### config.mk
export PLATFORM = asap7
export DESIGN_NAME = dvsd_pe_evq
export DESIGN_NICKNAME = d
export VERILOG_FILES = /design/src/rtl/dvsd_pe_pkg.sv /design/src/rtl/dvsd_pe_evq_fifo.sv /design/src/rtl/dvsd_pe_evq.sv
export SDC_FILE = /design/constraint.sdc
export NUM_CORES = 1
export LEC_CHECK = 0
export BUFFER_PORTS_ARGS = -buffer_cell BUFx3_ASAP7_75t_R
export CORE_MARGIN = 1
export CORE_UTILIZATION = 35
export CORNER = WC
export CTS_CLUSTER_DIAMETER = 25
export DETAILED_ROUTE_END_ITERATION = 12
export GPL_ROUTABILITY_DRIVEN = 0
export PLACE_DENSITY = 0.65
export SYNTH_ARGS = -nofsm -noshare
export SYNTH_HDL_FRONTEND = slang
export SYNTH_SLANG_ARGS = --single-unit
### constraint.sdc
# times in ps, capacitances in fF
create_clock -name clk -period 470 [get_ports clk]
set_input_delay 70.5 -clock clk [delete_from_list [all_inputs] [get_ports clk]]
set_output_delay 70.5 -clock clk [all_outputs]
set_load 2 [all_outputs]
### src/rtl/dvsd_pe_pkg.sv
// Shared types and constants for the dvsd_pe priority encoder and its event queue.
package dvsd_pe_pkg;
   localparam int CODE_W = 3;
   localparam int REQ_W  = 8;

   typedef logic [CODE_W-1:0] pe_code_t;

   localparam logic [7:0] OVF_CNT_MAX = 8'hFF;

   function automatic logic [7:0] sat_inc8(input logic [7:0] v);
      return (v == OVF_CNT_MAX) ? v : v + 8'd1;
   endfunction
endpackage

### src/rtl/dvsd_pe_evq_fifo.sv
// Event FIFO for dvsd_pe_evq: DEPTH-entry code storage, wrapping pointers and an explicit fill level.
module dvsd_pe_evq_fifo
   import dvsd_pe_pkg::*;
#(
   parameter int DEPTH = 4,
   localparam int PTR_W = (DEPTH > 1) ? $clog2(DEPTH) : 1,
   localparam int LVL_W = $clog2(DEPTH) + 1
) (
   input  logic              clk,
   input  logic              rst_n,
   input  logic              push,
   input  logic              pop,
   input  logic [CODE_W-1:0] din,
   output logic [CODE_W-1:0] dout,
   output logic              valid,
   output logic              full,
   output logic [LVL_W-1:0]  level
);

   pe_code_t             mem_q [DEPTH];
   pe_code_t             mem_d [DEPTH];
   logic [PTR_W-1:0]     wr_ptr_q, wr_ptr_d;
   logic [PTR_W-1:0]     rd_ptr_q, rd_ptr_d;
   logic [LVL_W-1:0]     level_q, level_d;
   logic                 push_ok;
   logic                 pop_ok;

   assign valid = (level_q != '0);
   assign full  = (level_q == LVL_W'(DEPTH));
   assign level = level_q;
   assign dout  = valid ? mem_q[rd_ptr_q] : '0;

   // A push into a full FIFO only lands if the head leaves on the same edge.
   assign pop_ok  = pop & valid;
   assign push_ok = push & (~full | pop_ok);

   always_comb begin
      mem_d    = mem_q;
      wr_ptr_d = wr_ptr_q;
      rd_ptr_d = rd_ptr_q;
      level_d  = level_q;
      if (push_ok) begin
         mem_d[wr_ptr_q] = din;
         wr_ptr_d        = wr_ptr_q + PTR_W'(1);
      end
      if (pop_ok) begin
         rd_ptr_d = rd_ptr_q + PTR_W'(1);
      end
      case ({push_ok, pop_ok})
         2'b10:   level_d = level_q + LVL_W'(1);
         2'b01:   level_d = level_q - LVL_W'(1);
         default: level_d = level_q;
      endcase
   end

   always_ff @(posedge clk or negedge rst_n) begin
      if (!rst_n) begin
         wr_ptr_q <= '0;
         rd_ptr_q <= '0;
         level_q  <= '0;
      end else begin
         wr_ptr_q <= wr_ptr_d;
         rd_ptr_q <= rd_ptr_d;
         level_q  <= level_d;
      end
   end

   // Storage is data only; the output mux hides it whenever level is 0.
   always_ff @(posedge clk) begin
      mem_q <= mem_d;
   end

endmodule

### src/rtl/dvsd_pe_evq.sv
// Event queue behind the dvsd_pe encoder: one event per new highest-priority request, with sticky overflow.
// Optional drop counter built when DVSD_PE_EVQ_OVF_CNT_EN is defined; otherwise ovf_cnt is tied to 0.
module dvsd_pe_evq
   import dvsd_pe_pkg::*;
#(
   parameter int DEPTH = 4
) (
   input  logic                   clk,
   input  logic                   rst_n,
   input  logic [2:0]             code,
   input  logic                   gs,
   input  logic                   eno,
   output logic                   evt_valid,
   input  logic                   evt_ready,
   output logic [2:0]             evt_code,
   output logic [$clog2(DEPTH):0] level,
   output logic                   idle,
   output logic                   ovf,
   input  logic                   ovf_clr,
   output logic [7:0]             ovf_cnt
);

   pe_code_t code_q, code_d;
   logic     gs_q, gs_d;
   logic     idle_q, idle_d;
   logic     ovf_q, ovf_d;
   logic     new_evt;
   logic     pop;
   logic     full;
   logic     drop;

   // Rising gs or a changed code while gs is held is a new event; gs falling is not.
   assign new_evt = gs & (~gs_q | (code != code_q));
   assign pop     = evt_valid & evt_ready;
   assign drop    = new_evt & full & ~pop;

   dvsd_pe_evq_fifo #(
      .DEPTH (DEPTH)
   ) u_fifo (
      .clk   (clk),
      .rst_n (rst_n),
      .push  (new_evt),
      .pop   (pop),
      .din   (code),
      .dout  (evt_code),
      .valid (evt_valid),
      .full  (full),
      .level (level)
   );

   always_comb begin
      code_d = code;
      gs_d   = gs;
      idle_d = eno;
      ovf_d  = ovf_q;
      if (ovf_clr) begin
         ovf_d = 1'b0;
      end else if (drop) begin
         ovf_d = 1'b1;
      end
   end

   always_ff @(posedge clk or negedge rst_n) begin
      if (!rst_n) begin
         code_q <= '0;
         gs_q   <= 1'b0;
         idle_q <= 1'b0;
         ovf_q  <= 1'b0;
      end else begin
         code_q <= code_d;
         gs_q   <= gs_d;
         idle_q <= idle_d;
         ovf_q  <= ovf_d;
      end
   end

   assign idle = idle_q;
   assign ovf  = ovf_q;

`ifdef DVSD_PE_EVQ_OVF_CNT_EN
   logic [7:0] ovf_cnt_q, ovf_cnt_d;

   always_comb begin
      ovf_cnt_d = ovf_cnt_q;
      if (ovf_clr) begin
         ovf_cnt_d = 8'd0;
      end else if (drop) begin
         ovf_cnt_d = sat_inc8(ovf_cnt_q);
      end
   end

   always_ff @(posedge clk or negedge rst_n) begin
      if (!rst_n) begin
         ovf_cnt_q <= 8'd0;
      end else begin
         ovf_cnt_q <= ovf_cnt_d;
      end
   end

   assign ovf_cnt = ovf_cnt_q;
`else
   assign ovf_cnt = 8'd0;
`endif

endmodule

Word level (Yosys, flattened, before mapping)
Cells that the tools add are included.

Register bits after elaboration: 25. Output and inout port bits: 17. Word-level logic and storage cells: 49.

Add/sub/neg operators: 4. Order comparisons: 3. Eq/ne operators: 4. Muxes and demuxes: 10. Bitwise logic cells: 13. Reduce and logical (&&, ||, !) cells: 4.

Operator list (number): $bwmux W12 (1); $mux W3 (4); $and A1 B1 Y1 (6); $bmux W3 S2 (1); $demux W3 S2 (1); $ge A3 B3 Y1 const B (2); $not A2 Y3 (2); $pmux W3 S2 (1); $add A2 B1 Y2 const B (2); $reduce_bool A2 Y1 (2); $add A3 B1 Y3 const B (1); $eq A3 B3 Y1 const B (1); $lt A3 B1 Y1 const B (1); $ne A3 B3 Y1 (1); $not A1 Y1 (3); $reduce_bool A3 Y1 (1); $sub A3 B1 Y3 const B (1); $eq A2 B1 Y1 const B (1); $eq A2 B2 Y1 const B (1); $mux W1 (2); $or A1 B1 Y1 (2); $logic_and A1 B1 Y1 (1).

Longest topological paths before layout
Gate-level depths: netlist of the first run.

Word-level depth: 7. Depth in mapped cells: 6. Gate-level depth less buffers: 5.

Hierarchy
A second synthesis of the first run with hierarchy kept.

Cell total of the unflattened synthesis: 150. Area, all modules: 19.741 um2.

By module, submodules not included: dvsd_pe_evq_fifo (times used 1, cells an instance 121, area an instance 15.484 um2, seq. area each 6.153 um2); dvsd_pe_evq (times used 1, cells an instance 29, area an instance 4.257 um2, seq. area each 2.274 um2).

Least setup slack after synthesis of the first run
Ideal clock, no wire load.

Path type: flip-flop to flip-flop. Start point: reg code_q[1]. End point: reg u_fifo.level_q[1], in the netlist u_fifo.level[1]. Library setup time: 34.2 ps. Arrival time: 348.1 ps. Data required time: 435.8 ps. Path slack: 87.8 ps. Stages on the path, launching flop included: 7. Path buffers: 1. Period minus slack after synthesis: 382.2 ps. Cells stage by stage: DFFASRHQNx1 -> XNOR2x1 -> OR4x1 -> BUFx6f -> NAND2x1 -> AND4x1 -> OR3x1.

Word-level cells in the longest chain between the ends: 6. Elaborated cells between the ends (all ways): 8. Classes of those cells: 3 x eq/ne; 1 x mux; 3 x bitwise; 1 x reduce/logical.

Ends and longest elaborated chain: start: declaration (line dvsd_pe_evq.sv:23) `pe_code_t code_q, code_d;`; start signal: assignment (line dvsd_pe_evq.sv:70) `code_q <= code_d;`; $ne A3 B3 Y1 (*) (line dvsd_pe_evq.sv:33) `assign new_evt = gs & (~gs_q | (code != code_q));`; $or A1 B1 Y1 (*) (line dvsd_pe_evq.sv:33); $and A1 B1 Y1 (*) (line dvsd_pe_evq.sv:33); $and A1 B1 Y1 (*) (line dvsd_pe_evq_fifo.sv:35) `assign push_ok = push & (~full | pop_ok);`; $eq A2 B1 Y1 / $eq A2 B2 Y1 (equally long branches) (line dvsd_pe_evq_fifo.sv:49) `case ({push_ok, pop_ok})`; $pmux W3 S2 / $reduce_bool A2 Y1 (equally long branches); end signal: assignment (line dvsd_pe_evq_fifo.sv:64) `level_q <= level_d;`; end: declaration (line dvsd_pe_evq_fifo.sv:24) `logic [LVL_W-1:0] level_q, level_d;`.

Every way passes the cells marked *; elsewhere a longest branch is shown, timed or not. A chain may end at the register's enable or synchronous reset.

Worst setup path in the final report of the first run
Start point: reg u_fifo.level_q[1], in the netlist u_fifo.level[1]. End point: out evt_code[2].

Word-level cells in the longest chain between the ends: 2.

Ends and longest elaborated chain: $reduce_bool A3 Y1 (line dvsd_pe_evq_fifo.sv:28) `assign valid = (level_q != '0);`; $mux W3 (line dvsd_pe_evq_fifo.sv:31) `assign dout = valid ? mem_q[rd_ptr_q] : '0;`; end: declaration (line dvsd_pe_evq.sv:15) `output logic [2:0] evt_code,`.

Every way passes these cells.

==> results of run 1 <==
[kinds of logic after synthesis]
family,Yosys count
AO/OA/AOI/OAI,29
XOR/XNOR,6
buffers and inverters,26
flip-flops,25
other,2
AND/OR/NAND/NOR,42
[registers in the layout, indices dropped and copies added, names as in the netlist]
name,flops
idle,1
code_q,3
u_fifo.rd_ptr_q,2
ovf,1
u_fifo.mem_q,12
u_fifo.level,3
gs_q,1
u_fifo.wr_ptr_q,2
[critical path: stages (launching register included)]
cell	delay, ps
DFFASRHQNx1	146
NAND3x1	80
OA21x2	48
BUFx3	28
[area by class of cell]
| cell class | count | area (um^2) | share of cell area |
|---|---|---|---|
| clock buffer | 4 | 0.656 | 0.0292 |
| inverter | 15 | 0.671 | 0.0299 |
| multi-input combinational | 77 | 7.89 | 0.352 |
| sequential | 25 | 8.43 | 0.376 |
| tap | 52 | 1.52 | 0.0676 |
| tie | 21 | 0.919 | 0.0409 |
| timing repair buffer | 28 | 2.36 | 0.105 |
[worst paths after layout]
path / startpoint / end / slack (ps) / cells past startpoint
worst max-delay path: u_fifo.level[1]$_DFFE_PN0P_ / evt_code[2] / 22 / 3
worst min-delay path: eno / idle$_DFF_PN0_ / 8 / 2
worst max register to register: code_q[0]$_DFF_PN0_ / u_fifo.level[1]$_DFFE_PN0P_ / 36 / 5
worst min register to register: ovf$_DFFE_PN0P_ / ovf$_DFFE_PN0P_ / 81 / 1
max in group asynchronous: rst_n / code_q[1]$_DFF_PN0_ / 379 / 4
min in group asynchronous: rst_n / ovf$_DFFE_PN0P_ / 22 / 3
[metal layers]
layer,vias to the layer above,wire [um],GRT usage
M1,474,-,-
M2,638,109,0.0898
M3,52,146,0.0901
M4,22,12,0.00718
M5,0,20,0.0315
M6,0,0,0
M7,-,0,0
[power by group through the flow]
stage | combinational [uW] | clock, uW | sequential (uW)
after global placement | 108 | 0 | 105
after floorplan | 90.5 | 0 | 98.1
after CTS | 117 | 38.0 | 99.4
after detailed placement | 109 | 0 | 105
after global routing | 122 | 39.2 | 101
final | 116 | 37.5 | 99.1
[stage by stage]
| step | total power [uW] | std cells | worst slack [ps] |
|---|---|---|---|
| 3_3_place_gp | 212 | 208 | 55.4 |
| 3_5_place_dp | 214 | 208 | 49.4 |
| 5_1_grt | 262 | 222 | 2.25 |
| 4_1_cts | 254 | 222 | 14.2 |
| 2_1_floorplan | 189 | 149 | 87.8 |
| 6_report | 252 | 222 | 22.4 |
[what timing repair did]
action	in CTS	in global routing
hold buffers	9	0
setup buffers	1	0
endpoints found under the hold margin	19	0
gates resized for setup	0	0
setup endpoints to repair	3	0
[placed cells by master (no fill, tap or decap), drive strengths merged]
master | synthesis | final
AOI21 | 2 | 2
OR2 | 1 | 1
AND3 | 4 | 4
BUF | 11 | 32
AND2 | 2 | 2
DFFASRHQN | 13 | 13
AO221 | 1 | 1
TIELO | 1 | 8
OR3 | 3 | 3
OA21 | 4 | 4
NAND2 | 10 | 10
OR4 | 1 | 1
NOR2 | 14 | 14
OAI21 | 2 | 2
XNOR2 | 6 | 6
AND4 | 5 | 5
AO21 | 13 | 13
DFFHQN | 12 | 12
NAND3 | 2 | 2
INV | 15 | 15
TIEHI | 1 | 13
OA211 | 7 | 7
==> results.md, run 1 <==
- Clock Tree Buf Depth: 2
- Critical path arrival: approximately 380 ps
- Chip Height: slightly above 9 um
- Final WL: 288 um
- Simple-gate share of the synthesized area: 0.218
- Cell-internal power: between 150 and 200 uW
- Total core area: roughly 50 um^2
- Routed vias/inst: ~5.3
- Final period utilization: 0.952
- Sequential-to-total area share from yosys stat: 0.470
- Dominant cell type by area after synthesis: DFFASRHQNx1
- # IOs: 26
- FP Rows: 26
- RSZ-0062 raised after global routing: false
- Diodes inserted: 0
- Starting DRT DRC Count: 35
- Seq pwr share: 0.393
- Vias: about 1,200
- TNS Setup: 0 ps
- Status: complete, no violations
- Total GRT Usage: 0.0448
- Worst slew pin tran: 120 ps
- Share of cells above drive strength 1: 0.294
- Synth cell types: 25
- GRT overflow: 0
- Pwr/cell area: 11,200 nW/um^2
- Hold Crit Class: input pin to register
- Final Critical Period: 448 ps
- Leak: 0.208 uW
- P_sw: about 85 uW
- Kind of critical path: register to output pin
- CP endpoint kind: output pin
- Final setup fails: 0
- DIE WIDTH: between 9 and 10 um
- Yosys warnings: 1
- CTS tree: built
- Switch share: 0.336
- Post-synthesis xor/xnor area fraction: 0.0561
- Ys async rst share: 0.520
- Commonest cells in the netlist: INVx1, NOR2x1, AO21x1, DFFASRHQNx1, DFFHQNx1
- Synth-to-layout area growth: 25.0%
- Synth top area share: 0.275
- Compound-cell area share of the yosys netlist: 0.166
- Endpoints failing hold: 0
- CP required: 400 ps
- Logic pwr share: 0.458
- Die area: ~84 um^2
- DP Area: between 20 and 25 um^2
- Clock Tree Root: BUFx2
- Setup Skew: 9.73 ps
- Crit path max fanout: 7
- Worst ir drop on vdd: roughly 2.0 mV
- Post-route ant nets: 0
- Top FF cell, synth: DFFASRHQNx1
- Fin nets: 180
- Detailed placer's ending HPWL: about 220 um
- Clock Power Share: 0.149
- Total clock sinks: 25
- Largest family of logic cells by synthesized area: simple AND/OR/NAND/NOR gates
- Largest net degree at the start of global routing: 16
- CTS Buf Count: 3
- Cell area after layout: around 22 um^2
- Syn avg cell area: between 0.1 and 0.15 um^2
- Average routed wire per standard cell: between 1 and 1.5 um
- Synth Register Bits: 25
- H-tree levels: 1
- Hold Slack: between 7 and 8 ps
- Synth Instances: between 100 and 150
- Clock transition at the registers of the reported paths: ~66 ps
- DRT Pass-1 Iters: 3
- Starting Density: 0.359
- Synth top area cells: DFFASRHQNx1, DFFHQNx1, NOR2x1
- Post-Syn Area: roughly 18 um^2
- Max Fclk: approximately 2.2 GHz
- Crit start category: register
- Max Cap Viol: 0
- Final Util: 0.448
- IO Port Bufs: 17
- Vias in the first global route: about 1,100
- Adder and majority gate portion of the synthesized area: 0
- DRC viols: 0
- Slew HR: 0.625
- Worst skew pair latency: ~77 ps
- Slew Viols, Final: 0
- Global-route wire length before repair: just under 500 um
- Fill cells: 264
(Power assumes the default switching activity.)
==> run 2: changes to the inputs <==
--- a/config.mk
+++ b/config.mk
@@ -12,7 +12,6 @@
 export CTS_CLUSTER_DIAMETER = 25
 export DETAILED_ROUTE_END_ITERATION = 12
 export GPL_ROUTABILITY_DRIVEN = 0
-export PLACE_DENSITY = 0.65
 export SYNTH_ARGS = -nofsm -noshare
 export SYNTH_HDL_FRONTEND = slang
 export SYNTH_SLANG_ARGS = --single-unit
==> run 2 against run 1 <==
Net effect: register-to-register slack improved by 5 ps; worst hold slack worse by 0.47 ps; sequential power about the same; clock skew shrank 2.1 ps; routed wire length increased by 3.8%; power about the same; largest power group unchanged; largest cell class unchanged; first-iteration DRC count fell by 11%; clock power barely moved; critical path depth unchanged.
==> results.md, run 2 (synthesis results as in run 1) <==
- TNS Setup: 0 ps (unchanged)
- # IOs: 26 (unchanged)
- RSZ-0062 raised after global routing: false
- Post-route ant nets: 0 (unchanged)
- Starting DRT DRC Count: 31 (-11%)
- Placed Cells incl. Taps: 208 (unchanged)
- CP endpoint kind: output pin
- Clock Tree Buf Depth: 2 (unchanged)
- Worst skew pair latency: 75 ps (-2 ps)
- Critical path origin: u_fifo.level[1]$_DFFE_PN0P_
- Final setup fails: 0 (unchanged)
- DRC viols: 0 (unchanged)
- R2R Path Start: code_q[1]$_DFF_PN0_
- Crit path max fanout: 7 (unchanged)
- Hold path startpoint: eno
- Max Cap Viol: 0 (unchanged)
- CTS Buf Count: 3 (unchanged)
- Final Non-Filler Cells: 221 (-0.45%)
- Slew HR: 0.623 (-0.00212)
- Max Fclk: 2.25 GHz (+0.74%)
- Total core area: 50.0 um^2 (unchanged)
- Kind of critical path: register to output pin
- Die area: 83.9 um^2 (unchanged)
- Endpoints failing hold: 0 (unchanged)
- Worst path top cell family by delay: flip-flops
- CTS tree: built
- Largest net degree at the start of global routing: 16 (unchanged)
- FP Rows: 26 (unchanged)
- Final WL: 299 um (+3.8%)
- Total GRT Usage: 0.0455 (+0.000753)
- Diodes inserted: 0 (unchanged)
- Max reg flops: 12 (unchanged)
- H-tree levels: 1 (unchanged)
- Final Critical Period: 444 ps (-3.28 ps)
- Starting Density: 0.359 (unchanged)
- Routed vias/inst: 5.34 (about the same)
- Status: complete, no violations
- Vias: 1,181 (-0.42%)
- DRT Pass-1 Iters: 3 (unchanged)
- Most common cell after layout, fill and taps aside: BUFx3
- Fin nets: 179 (-0.56%)
- Global-route wire length before repair: 500 um (+3.1%)
- IO Port Bufs: 17 (unchanged)
- DIE WIDTH: 9.16 um (unchanged)
- Most frequent cells in the layout: BUFx3, INVx1, NOR2x1
- Crit path cell chain: NAND3x1, OA21x2, BUFx3
- CP required: 400 ps (about the same)
- DR WL M4: 18 um (+50%)
- Pwr/cell area: 11,300 nW/um^2 (+0.32%)
- Buf/Inv on CP: 1 (unchanged)
- Largest reg by FF count: u_fifo.mem_q
- Crit-path max cell delay: 146 ps (about the same)
- Slew Viols, Final: 0 (unchanged)
- Vias in the first global route: 1,120 (-2.0%)
- Share of cells above drive strength 1: 0.290 (-0.00418)
- Worst ir drop on vdd: 2.33 mV (+16%)
- Clock Tree Root: BUFx2
- Crit start category: register
- Chip Height: 9.16 um (unchanged)
- GRT overflow: 0 (unchanged)
- Critical path arrival: 374 ps (-3 ps)
- Flop2flop setup slack: 41 ps (+5 ps)
- Total clock sinks: 25 (unchanged)
- CP max-delay cell: DFFASRHQNx1
- Detailed placer's ending HPWL: 236 um (+5.0%)
- Hold Crit Class: input pin to register
- WL M3: 146 um (unchanged)
- Clock transition at the registers of the reported paths: 68 ps (+2 ps)
- DRT M2 WL: 118 um (+8.3%)
- Average routed wire per standard cell: 1.35 um (+4.3%)
- Worst slew pin tran: 121 ps (+0.680 ps)
- Final period utilization: 0.945 (-0.00698)
- Synth-to-layout area growth: 24.6%
- # resized after CTS: 0 (unchanged)
- Leak: 0.207 uW (-0.45%)
- Setup Skew: 7.65 ps (-2.07 ps)
## run 2: through the flow
stage	area (um^2)	utilization	hold WS (ps)	setup slack, ps	total power (uW)
3_5_place_dp	21.0	0.419	75.3	47.7	214
4_1_cts	22.3	0.446	0.291	19.3	254
2_1_floorplan	18.8	-	42.3	87.8	189
6_report	22.4	0.447	7.34	25.7	252
5_1_grt	22.4	0.447	1.85	3.84	262
3_3_place_gp	21.0	0.419	74.8	54.9	213
## run 2: final cells by class
| cell class | instances | area (um^2) |
|---|---|---|
| Tie cell | 21 | 0.919 |
| Multi-Input combinational cell | 77 | 7.89 |
| Tap cell | 52 | 1.52 |
| Timing Repair Buffer | 27 | 2.29 |
| Sequential cell | 25 | 8.43 |
| Fill cell | 274 | 27.7 |
| Inverter | 15 | 0.671 |
| Clock buffer | 4 | 0.656 |
## run 2: final timing paths
kind                                               end  cells after the start
setup / recovery                           evt_code[2]                      3
hold / removal                          idle$_DFF_PN0_                      2
setup reg to reg           u_fifo.level[1]$_DFFE_PN0P_                      5
hold reg to reg                        ovf$_DFFE_PN0P_                      1
max in group asynchronous          code_q[0]$_DFF_PN0_                      3
min in group asynchronous              ovf$_DFFE_PN0P_                      3
## run 2: per-layer routing
layer / share of wire / track usage
M2: 0.39 / 0.0997
M3: 0.49 / 0.0883
M4: 0.060 / 0.0101
M5: 0.054 / 0.0240
M6: 0 / 0
M7: 0 / 0
## run 2: power by group
| group | total (uW) | internal, uW | leakage, uW | switching (uW) |
|---|---|---|---|---|
| Combinational | 116 | 64.8 | 0.126 | 50.9 |
| Sequential | 99.0 | 80.4 | 0.0679 | 18.5 |
| Clock | 37.3 | 21.9 | 0.0127 | 15.4 |
## run 2: repair_timing
item,4_1_cts,5_1_grt
setup buffers,1,0
endpoints found under the setup margin,2,0
hold buffers,7,1
endpoints found under the hold margin,19,13
